### src/rtl/pio_loader.sv
// rtl/pio_loader.sv - PIO configuration sequencer
// Streams a program from ROM into PIO instruction memory, then programs one state machine.
module pio_loader #(
  parameter int MAX_LEN = 32,
  parameter int AW      = 5
) (
  input  logic          i_clk,
  input  logic          i_reset,
  input  logic          i_start,
  input  logic [5:0]    i_plen,
  input  logic [1:0]    i_mach,
  input  logic [31:0]   i_exec_ctrl,
  input  logic [23:0]   i_div,
  input  logic [31:0]   i_pin_grps,
  input  logic [3:0]    i_en_mask,
  output logic [AW-1:0] o_prog_addr,
  input  logic [15:0]   i_prog_data,
  output logic [3:0]    o_action,
  output logic [4:0]    o_index,
  output logic [1:0]    o_mindex,
  output logic [31:0]   o_din,
  output logic          o_busy,
  output logic          o_done
);

  localparam int LW = AW + 1;

  localparam logic [3:0] ACT_NONE  = 4'd0;
  localparam logic [3:0] ACT_INSTR = 4'd1;
  localparam logic [3:0] ACT_PEND  = 4'd2;
  localparam logic [3:0] ACT_GRPS  = 4'd5;
  localparam logic [3:0] ACT_EN    = 4'd6;
  localparam logic [3:0] ACT_DIV   = 4'd7;

  typedef enum logic [2:0] {
    S_IDLE, S_FETCH, S_INSTR, S_PEND, S_DIV, S_GRPS, S_EN, S_DONE
  } state_t;

  state_t        r_state, w_state;
  logic [LW-1:0] r_len, r_ctr, w_ctr;
  logic [1:0]    r_mach;
  logic [31:0]   r_exec;
  logic [23:0]   r_div;
  logic [31:0]   r_grps;
  logic [3:0]    r_en;
  logic [AW-1:0] r_addr, w_addr;
  logic [3:0]    r_action, w_action;
  logic [4:0]    r_index, w_index;
  logic [1:0]    r_mindex, w_mindex;
  logic [31:0]   r_din, w_din;
  logic          r_busy, w_busy;
  logic          r_done, w_done;
  logic          w_latch;
  logic [LW-1:0] w_len_clamp;
  logic [LW-1:0] w_ctr_inc;

  assign w_len_clamp = (int'(i_plen) > MAX_LEN) ? LW'(MAX_LEN) : LW'(i_plen);
  assign w_ctr_inc   = r_ctr + LW'(1);

  // FETCH is the single gate for leaving the load loop, so len=0 and the
  // final instruction both pass through one quiet cycle before PEND.
  always_comb begin
    w_state  = r_state;
    w_ctr    = r_ctr;
    w_addr   = r_addr;
    w_action = ACT_NONE;
    w_index  = r_index;
    w_mindex = r_mindex;
    w_din    = r_din;
    w_busy   = r_busy;
    w_done   = 1'b0;
    w_latch  = 1'b0;
    case (r_state)
      S_IDLE: begin
        w_busy = 1'b0;
        if (i_start) begin
          w_latch = 1'b1;
          w_busy  = 1'b1;
          w_ctr   = '0;
          w_addr  = '0;
          w_state = S_FETCH;
        end
      end
      S_FETCH: begin
        w_state = (r_ctr == r_len) ? S_PEND : S_INSTR;
      end
      S_INSTR: begin
        w_action = ACT_INSTR;
        w_index  = 5'(r_ctr);
        w_din    = {16'h0, i_prog_data};
        w_mindex = r_mach;
        w_ctr    = w_ctr_inc;
        if (w_ctr_inc < r_len) w_addr = AW'(w_ctr_inc);
        w_state  = S_FETCH;
      end
      S_PEND: begin
        w_action = ACT_PEND;
        w_mindex = r_mach;
        w_din    = r_exec;
        w_state  = S_DIV;
      end
      S_DIV: begin
        w_action = ACT_DIV;
        w_mindex = r_mach;
        w_din    = {8'h0, r_div};
        w_state  = S_GRPS;
      end
      S_GRPS: begin
        w_action = ACT_GRPS;
        w_mindex = r_mach;
        w_din    = r_grps;
        w_state  = S_EN;
      end
      S_EN: begin
        w_action = ACT_EN;
        w_din    = {28'h0, r_en};
        w_state  = S_DONE;
      end
      S_DONE: begin
        w_done  = 1'b1;
        w_state = S_IDLE;
      end
      default: w_state = S_IDLE;
    endcase
  end

  always_ff @(posedge i_clk or posedge i_reset) begin
    if (i_reset) begin
      r_state  <= S_IDLE;
      r_len    <= '0;
      r_ctr    <= '0;
      r_mach   <= '0;
      r_exec   <= '0;
      r_div    <= '0;
      r_grps   <= '0;
      r_en     <= '0;
      r_addr   <= '0;
      r_action <= ACT_NONE;
      r_index  <= '0;
      r_mindex <= '0;
      r_din    <= '0;
      r_busy   <= 1'b0;
      r_done   <= 1'b0;
    end else begin
      r_state  <= w_state;
      r_ctr    <= w_ctr;
      r_addr   <= w_addr;
      r_action <= w_action;
      r_index  <= w_index;
      r_mindex <= w_mindex;
      r_din    <= w_din;
      r_busy   <= w_busy;
      r_done   <= w_done;
      if (w_latch) begin
        r_len  <= w_len_clamp;
        r_mach <= i_mach;
        r_exec <= i_exec_ctrl;
        r_div  <= i_div;
        r_grps <= i_pin_grps;
        r_en   <= i_en_mask;
      end
    end
  end

  assign o_prog_addr = r_addr;
  assign o_action    = r_action;
  assign o_index     = r_index;
  assign o_mindex    = r_mindex;
  assign o_din       = r_din;
  assign o_busy      = r_busy;
  assign o_done      = r_done;

endmodule

### config.mk
export PLATFORM = ihp-sg13g2
export DESIGN_NAME = pio_loader
export DESIGN_NICKNAME = d
export VERILOG_FILES = /design/src/rtl/pio_loader.sv
export SDC_FILE = /design/constraint.sdc
export NUM_CORES = 1
export LEC_CHECK = 0
export ABC_AREA = 1
export BUFFER_PORTS_ARGS = -buffer_cell sg13g2_buf_2
export CAP_MARGIN = 25
export CORE_ASPECT_RATIO = 1.4
export CORE_UTILIZATION = 50
export DETAILED_ROUTE_END_ITERATION = 8
export GPL_TIMING_DRIVEN = 0
export PLACE_DENSITY = 0.77
export SKIP_CTS_REPAIR_TIMING = 1
export SLEW_MARGIN = 0
export SYNTH_ARGS = -nofsm -noshare
export SYNTH_HDL_FRONTEND = slang
export SYNTH_SLANG_ARGS = --single-unit
### constraint.sdc
create_clock -name i_clk -period 3.7 [get_ports i_clk]
set_input_delay 0.185 -clock i_clk [delete_from_list [all_inputs] [get_ports i_clk]]
set_output_delay 0.185 -clock i_clk [all_outputs]
set_load 0.05 [all_outputs]
-- Word level (Yosys, flattened, before mapping)
Index checks and enable logic that the tools add are counted.
W data, S select, Z words.
- magnitude comparators: 2
- reductions and logical operators: 6
- $add $sub $neg: 1
- equal/unequal tests: 10
- multiplexer cells: 14
- operators by type and width (operator ; count):
    $pmux W32 S5 ; 1
    $pmux W3 S8 ; 1
    $pmux W3 S5 ; 1
    $eq A3 B3 Y1 const B ; 4
    $mux W6 ; 2
    $pmux W6 S2 ; 1
    $mux W5 ; 2
    $pmux W5 S2 ; 1
    $add A6 B1 Y6 const B ; 1
    $eq A3 B2 Y1 const B ; 2
    $eq A6 B6 Y1 ; 1
    $gt A6 B6 Y1 const B ; 1
    $lt A6 B6 Y1 ; 1
    $reduce_bool A5 Y1 ; 1
    $mux W1 ; 4
    $ne A2 B2 Y1 const B ; 2
    $reduce_or A4 Y1 ; 1
    $eq A3 B1 Y1 const B ; 1
    $logic_not A3 Y1 ; 1
    $mux W3 ; 1
    $reduce_and A3 Y1 ; 1
    $reduce_and A2 Y1 ; 1
    $reduce_bool A2 Y1 ; 1
- register bits: 159
- logic and storage cells: 48
- bits of input ports: 119
- output and inout bits: 50

-- Logic depth before layout (Yosys ltp)
Gate-level depths: netlist of run 1.
- word-level depth: 4
- gate-level depth with buffers: 12
- gate-level depth less buffers: 12

-- Worst setup path before layout of run 1
Ideal clock, no wire load.
- path type: reg-to-reg
- start: reg r_ctr[1]
- end: reg r_addr[0] (netlist: o_prog_addr[0])
- library setup time: 0.119 ns
- path buffers: 2
- slack: 2.645 ns
- stages on the path, launching flop included: 12
- clock period less this slack: 1.055 ns
- data required time: 3.581 ns
- data arrival time: 0.936 ns
- cell sequence: dfrbpq_1 > buf_8 > nand2_2 > nor2b_2 > nand3_1 > nand2_2 > nand3_1 > nand3_1 > buf_8 > nand2_2 > nand2_1 > nand2_2
- cells in the longest elaborated chain, start to end: 4
- ends and longest elaborated chain (what ; line ; source):
    start, declared ; 40 ; logic [LW-1:0] r_len, r_ctr, w_ctr;
    start signal, assigned ; 146 ; r_ctr <= w_ctr;
    $add A6 B1 Y6 ; 58 ; assign w_ctr_inc = r_ctr + LW'(1);
    $lt A6 B6 Y1 ; 93 ; if (w_ctr_inc < r_len) w_addr = AW'(w_ctr_inc);
    $ne A2 B2 Y1 (no line) ; -- ;
    $reduce_and A3 Y1 (no line) ; -- ;
    end signal, assigned ; 147 ; r_addr <= w_addr;
    end, declared ; 46 ; logic [AW-1:0] r_addr, w_addr;
Every way passes these cells.
A chain may end at the register's enable or synchronous reset.

-- Final worst setup path of run 1
- start: reg r_state[0]
- end: reg r_din[1] (netlist: o_din[1])
- cells in the longest elaborated chain, start to end: 2
- elaborated cells on any way between the ends: 7
- those cells by class: eq/ne (5); mux (1); reduce/logical (1)
- ends and longest elaborated chain (what ; line ; source):
    start, declared ; 39 ; state_t r_state, w_state;
    start signal, assigned ; 145 ; r_state <= w_state;
    $eq A3 B3 Y1 or $eq A3 B2 Y1 (tied branches) ; 73 ; case (r_state)
    $pmux W32 S5 or $reduce_bool A5 Y1 (tied branches) ; -- ;
    end signal, assigned ; 151 ; r_din <= w_din;
    end, declared ; 50 ; logic [31:0] r_din, w_din;
Parallel ways exist; a longest one is shown, timed or not.

==> results of run 1 <==
-- worst paths after layout --
path                       slack (ns)  depth (start not counted)        from    endpoint
setup / recovery                 1.76                         12  r_state[0]    o_din[1]
hold / removal                   0.02                          2   i_div[10]   r_div[10]
hold reg to reg                  0.28                          2   o_din[27]   o_din[27]
min in group asynchronous        0.38                          4     i_reset   r_grps[5]
setup reg to reg                 1.76                         12  r_state[0]    o_din[1]
max in group asynchronous        2.55                          7     i_reset  r_state[0]
-- per-stage QoR --
| step | setup WS, ns | setup TNS, ns |
|---|---|---|
| floorplan | 0.618 | 0 |
| CTS | 1.71 | 0 |
| global placement | -0.248 | -32.26 |
| detailed placement | 1.72 | 0 |
| global route | 1.57 | 0 |
| finish | 1.76 | 0 |
-- where the power goes --
| part | switching [W] | internal, W |
|---|---|---|
| combinational | 0.0000993 | 0.000132 |
| clock | 0.000567 | 0.00128 |
| sequential | 0.0000229 | 0.00237 |
-- layer usage --
layer | global-route usage [%] | vias to the layer above | share of wire, %
Metal5 | 0 | - | 0
Metal4 | 0.681 | 0 | 3.9
Metal3 | 15.8 | 162 | 42
Metal2 | 26.9 | 2628 | 54
Metal1 | - | 2745 | -
-- area by class of cell --
type                            count  area [µm²]  area share, %
Clock inverter                      2        10.9         0.0663
Inverter                           45         247           1.50
Buffer                             34         399           2.43
Clock buffer                       49        1500           9.15
Multi-Input combinational cell    336        3970           24.2
Sequential cell                   158        7740           47.1
Timing Repair Buffer              260        2550           15.5
Tie cell                            1        7.26         0.0442
-- flip-flops by register name (all words and copies together) (netlist names) --
name,cells
o_mindex,2
r_grps,32
r_div,24
r_ctr,6
r_exec,32
o_busy,1
o_index,5
o_done,1
o_prog_addr,5
r_en,4
r_state,3
r_mach,2
o_din,32
r_len,6
o_action,3
-- layout by cell type (no fill, tap or decap), types with 2 or more instances in the layout --
cell type,n
a22oi_1,35
nor2_1,15
dfrbpq_1,158
nand2_2,6
buf_16,16
a21o_1,5
nand2_1,77
nor2_2,5
a21oi_1,6
nand3_1,19
dlygate4sd3_1,40
buf_4,7
and2_1,3
nor3_1,2
nor2b_1,13
nand4_1,2
buf_2,178
buf_1,64
o21ai_1,30
buf_8,38
a221oi_1,19
mux2_1,95
inv_1,46
-- critical path, cell delays in order, from the launching register on --
cell	delay [ns]
dfrbpq_1	0.18
buf_8	0.09
nor2_2	0.04
nand2_1	0.05
buf_4	0.10
buf_1	0.21
inv_1	0.18
nor2_1	0.09
buf_4	0.11
buf_1	0.21
buf_4	0.17
buf_1	0.24
a22oi_1	0.13
-- cell families after synthesis --
group | after synthesis
and+or+nand+nor | 144
muxes | 95
AOI/OAI and AO/OA | 95
buffers and inverters | 79
xor gates and xnor gates | 2
DFF | 158
other | 1
==> impl_metrics.yaml, run 1 <==
outcome:
  status: "complete, but fails checks"
  violations: "max-fanout violations"
yosys:
  syn_avg_cell_area_um2: 21.5
  synth_nets: 693
  muxShareOfSynthArea_pct: 13.9
  ys_types: 27
  ys_top_cells_by_area: "dfrbpq_1, mux2_1, nand2_1"
  yosys-top-cells-count: "dfrbpq_1, mux2_1, nand2_1, inv_1, a22oi_1"
  yosys_warnings: 1
  synth_top_cell_by_area: "dfrbpq_1"
  synth_top_area_share_pct: 62.6
  synth.yosys.seq_area_share_pct: 62.6
  synth-simple-area-share_pct: 9.47
  syn_area_um2: 12400
  synth_flop_cell: "dfrbpq_1"
  yosysMostFrequentCell: "dfrbpq_1"
  synth-compound-area-share_pct: 8.46
  ys_seq_elements: 158
  synth_xor_area_share_pct: 0.235
  synth_cells: 574
  synth_comb_area_leader: "multiplexers"
sta:
  slew_viol_final: 0
  worst-slew-pin-transition_ns: 0.357
  skew_ns: 0.00633
  maxSlewHeadroom_pct: 85.8
  hold_viol: 0
  drv_fanout: 1
  clock.fmax_ghz: 0.516
  finalCritPeriodShare_pct: 52.4
  setup_violations: 0
  rsz0062_at_grt: "false"
  hold_ws_ns: 0.0151
  fin_crit_ns: 1.94
floorplanning:
  start_util_pct: 51.4
  dieWidth_um: 168
  die_y_um: 221
  std_cell_rows: 48
  coreArea_um2: 24000
  ioPinCount: 169
  die-area_um2: 37100
  nWellTaps: 0
global_route:
  grt_max_degree: 17
  grt_pass1_wl_um: 42700
  grt-ovfl-total: 0
  grt.total_usage_pct: 10.5
  grt_pass1_vias: 5749
  antenna_found_initial: 0
power_and_ir_drop:
  powerDensity_nw_per_um2: 272
  power_w: 0.00447
  leakage_nw: 631
  ir_drop_mv: 9.85
finish:
  num_antenna_cells: 0
  final_area_um2: 16400
  fillCellCount: 1015
  finalNonFillerCells: 885
  syn2layout_area_growth_pct: 32.9
  layout-drive-gt1-share_pct: 28.5
  postLayoutCoreUtil_pct: 68.4
  nNetsFinal: 1004
detailed_routing:
  vias: 5535
  wl_metal2_um: 15800
  drtPass1Iterations: 4
  wl_metal4_um: 1150
  ant_nets: 0
  drc: 0
  dr_wl_metal3_um: 12300
  drtIter0Drc: 334
  vias_per_cell: 6.25
  wl_um: 29300
  routedWlPerCell_um: 33.1
critical_path:
  endpoint_kind: "register"
  worstSetupStartpointType: "register"
  cp_max_fo: 8
  critPathKind: "reg -> reg"
  worstPathArrival_ns: 2.17
  crit_required_ns: 3.93
place:
  portBuffers: 167
  dp.cells: 794
  dpl.hpwl_um: 22800
  placed_cell_area_um2: 14300
  finalWeightedCongestion: 0.580
cts:
  htreeDepth: 5
  cts_tree: "built"
  cts.sinks: 158
  cts-root-buf: "buf_8"
  cts_buffers: 49
  clk_latency_ns: 0.37
  clk_path_buf_depth: 3
  clkTransAtPathRegs_ns: 0.02
min_path:
  hp-class: "in -> reg"
run:
  drv_cap: 0
(Power assumes the default switching activity.)
==> inputs of run 2 (changes only) <==
==> constraint.sdc (replaced) <==
create_clock -name i_clk -period 2 [get_ports i_clk]
set_input_delay 0.1 -clock i_clk [delete_from_list [all_inputs] [get_ports i_clk]]
set_output_delay 0.1 -clock i_clk [all_outputs]
set_load 0.05 [all_outputs]
==> run 2 against run 1 <==
  * Highest routed layer unchanged
  * The flow still finishes with violations (max-fanout violations)
  * Largest power group unchanged
  * Register-to-register slack worse by 1.6 ns
  * Count of clock-buffer cells in the layout unchanged
  * Total power up 88%
==> impl_metrics.yaml, run 2 (same netlist as run 1, synthesis figures left out) <==
global_route:
  grt_max_degree: 17
  grt-ovfl-total: 0
  grt_pass1_vias: 5682
  antenna_found_initial: 0
  grt.total_usage_pct: 10.6
  grt_pass1_wl_um: 43300
floorplanning:
  die-area_um2: 37100
  dieWidth_um: 168
  start_util_pct: 51.4
  ioPinCount: 169
  coreArea_um2: 24000
  nWellTaps: 0
  std_cell_rows: 48
  die_y_um: 221
critical_path:
  crit_required_ns: 2.23
  r2r_cells: 12
  cp_max_fo: 8
  worstSetupStartpointType: "register"
  worst_path_largest_cell_delay_ns: 0.42
  critPathKind: "reg -> reg"
  crit_chain: "buf_8 > nor2_2 > nand2_1 > inv_1 > nand2_1 > buf_2 > buf_4 > buf_2 > nor2_2 > nand2_1 > dlygate4sd3_1 > o21ai_1"
  crit_path_top_delay_cell: "dlygate4sd3_1"
  endpoint_kind: "register"
  worstPathArrival_ns: 2.09
  cpMostUsedCell: "nand2_1"
sta:
  fin_crit_ns: 1.86
  drv_fanout: 1
  skew_ns: 0.00878
  worst-slew-pin-transition_ns: 0.374
  finalCritPeriodShare_pct: 93.1
  clock.fmax_ghz: 0.537
  maxSlewHeadroom_pct: 85.1
  tns_ns: 0
  setup_violations: 0
  slew_viol_final: 0
  hold_viol: 0
finish:
  final_area_um2: 17800
  finalNonFillerCells: 966
  num_antenna_cells: 0
  layout_commonest_cell: "buf_2"
  fillCellCount: 870
  postLayoutCoreUtil_pct: 73.9
  most-common-layout-cells: "buf_2, dfrbpq_1, dlygate4sd3_1, mux2_1, nand2_1"
  syn2layout_area_growth_pct: 43.6
  layout.area.seq_um2: 7740
  multiInputGateArea_um2: 3970
  nNetsFinal: 1085
  layout-drive-gt1-share_pct: 26.5
outcome:
  status: "complete, but fails checks"
  violations: "max-fanout violations"
detailed_routing:
  vias_per_cell: 6.33
  wl_um: 33400
  vias: 6119
  routedWlPerCell_um: 34.6
  drc: 0
  drtIter0Drc: 473
  ant_nets: 0
  drtPass1Iterations: 5
cts:
  clk_latency_ns: 0.37
  clkTransAtPathRegs_ns: 0.03
  htreeDepth: 5
  cts_tree: "built"
  clk_path_buf_depth: 3
  cts.sinks: 158
  cts_buffers: 49
  cts-root-buf: "buf_8"
min_path:
  hp-class: "in -> reg"
  hold_depth: 5
power_and_ir_drop:
  powerDensity_nw_per_um2: 473
  leakage_nw: 587
  ir_drop_mv: 5.39
place:
  finalWeightedCongestion: 0.581
  dp.cells: 795
  dpl.hpwl_um: 22800
  portBuffers: 167
  placed_cell_area_um2: 14300
run:
  drv_cap: 0
## run 2: cell types whose count changed in the layout (fill, tap and decap cells not counted), sizes merged
cell / before / now
buf: 303 / 304
dlygate4sd3: 40 / 120
## run 2: path summary, 6_finish.rpt
path,startpoint,endpoint,slack (ns)
max,r_state[0],r_len[1],0.14
min,i_prog_data[5],o_din[5],0.06
max reg2reg,r_state[0],r_len[1],0.14
min reg2reg,o_din[28],o_din[28],0.28
max in group asynchronous,i_reset,r_state[2],1.07
min in group asynchronous,i_reset,r_grps[28],0.25
## run 2: through the flow
step | setup slack [ns] | hold slack (ns) | power, W
floorplan | 0.321 | 0.199 | 0.00467
global placement | -0.192 | 0.270 | 0.00480
detailed placement | 0.0173 | 0.278 | 0.00482
CTS | 0.00472 | -0.103 | 0.00822
global route | -0.0138 | 0.0774 | 0.00856
finish | 0.138 | 0.0573 | 0.00839
## run 2: layout make-up
class	count	area share, %
tie cells	1	0.0409
inverters	45	1.40
plain buffers	34	2.25
flip-flops and latches	158	43.6
clock buffers	49	8.47
clock inverters	2	0.0613
repair buffers	341	21.8
multi-input cells	336	22.4
## run 2: metal layers
| layer | wire (µm) | GRT usage [%] | vias up |
|---|---|---|---|
| Metal1 | - | - | 2904 |
| Metal2 | 18400 | 28.1 | 2964 |
| Metal3 | 13200 | 15.6 | 251 |
| Metal4 | 1730 | 0.260 | 0 |
| Metal5 | 0 | 0 | - |
## run 2: worst max-delay path, delay by kind of cell (launching register included)
kind,cells,cell delay (ns)
buffers and inverters,6,0.97
flip-flops,1,0.18
AND/OR/NAND/NOR,5,0.55
AO/OA/AOI/OAI,1,0.04
## run 2: report_power, final
part	total, W	switching, W	internal [W]
clock network	0.00343	0.00106	0.00237
registers	0.00442	0.0000457	0.00438
logic	0.000535	0.000209	0.000326
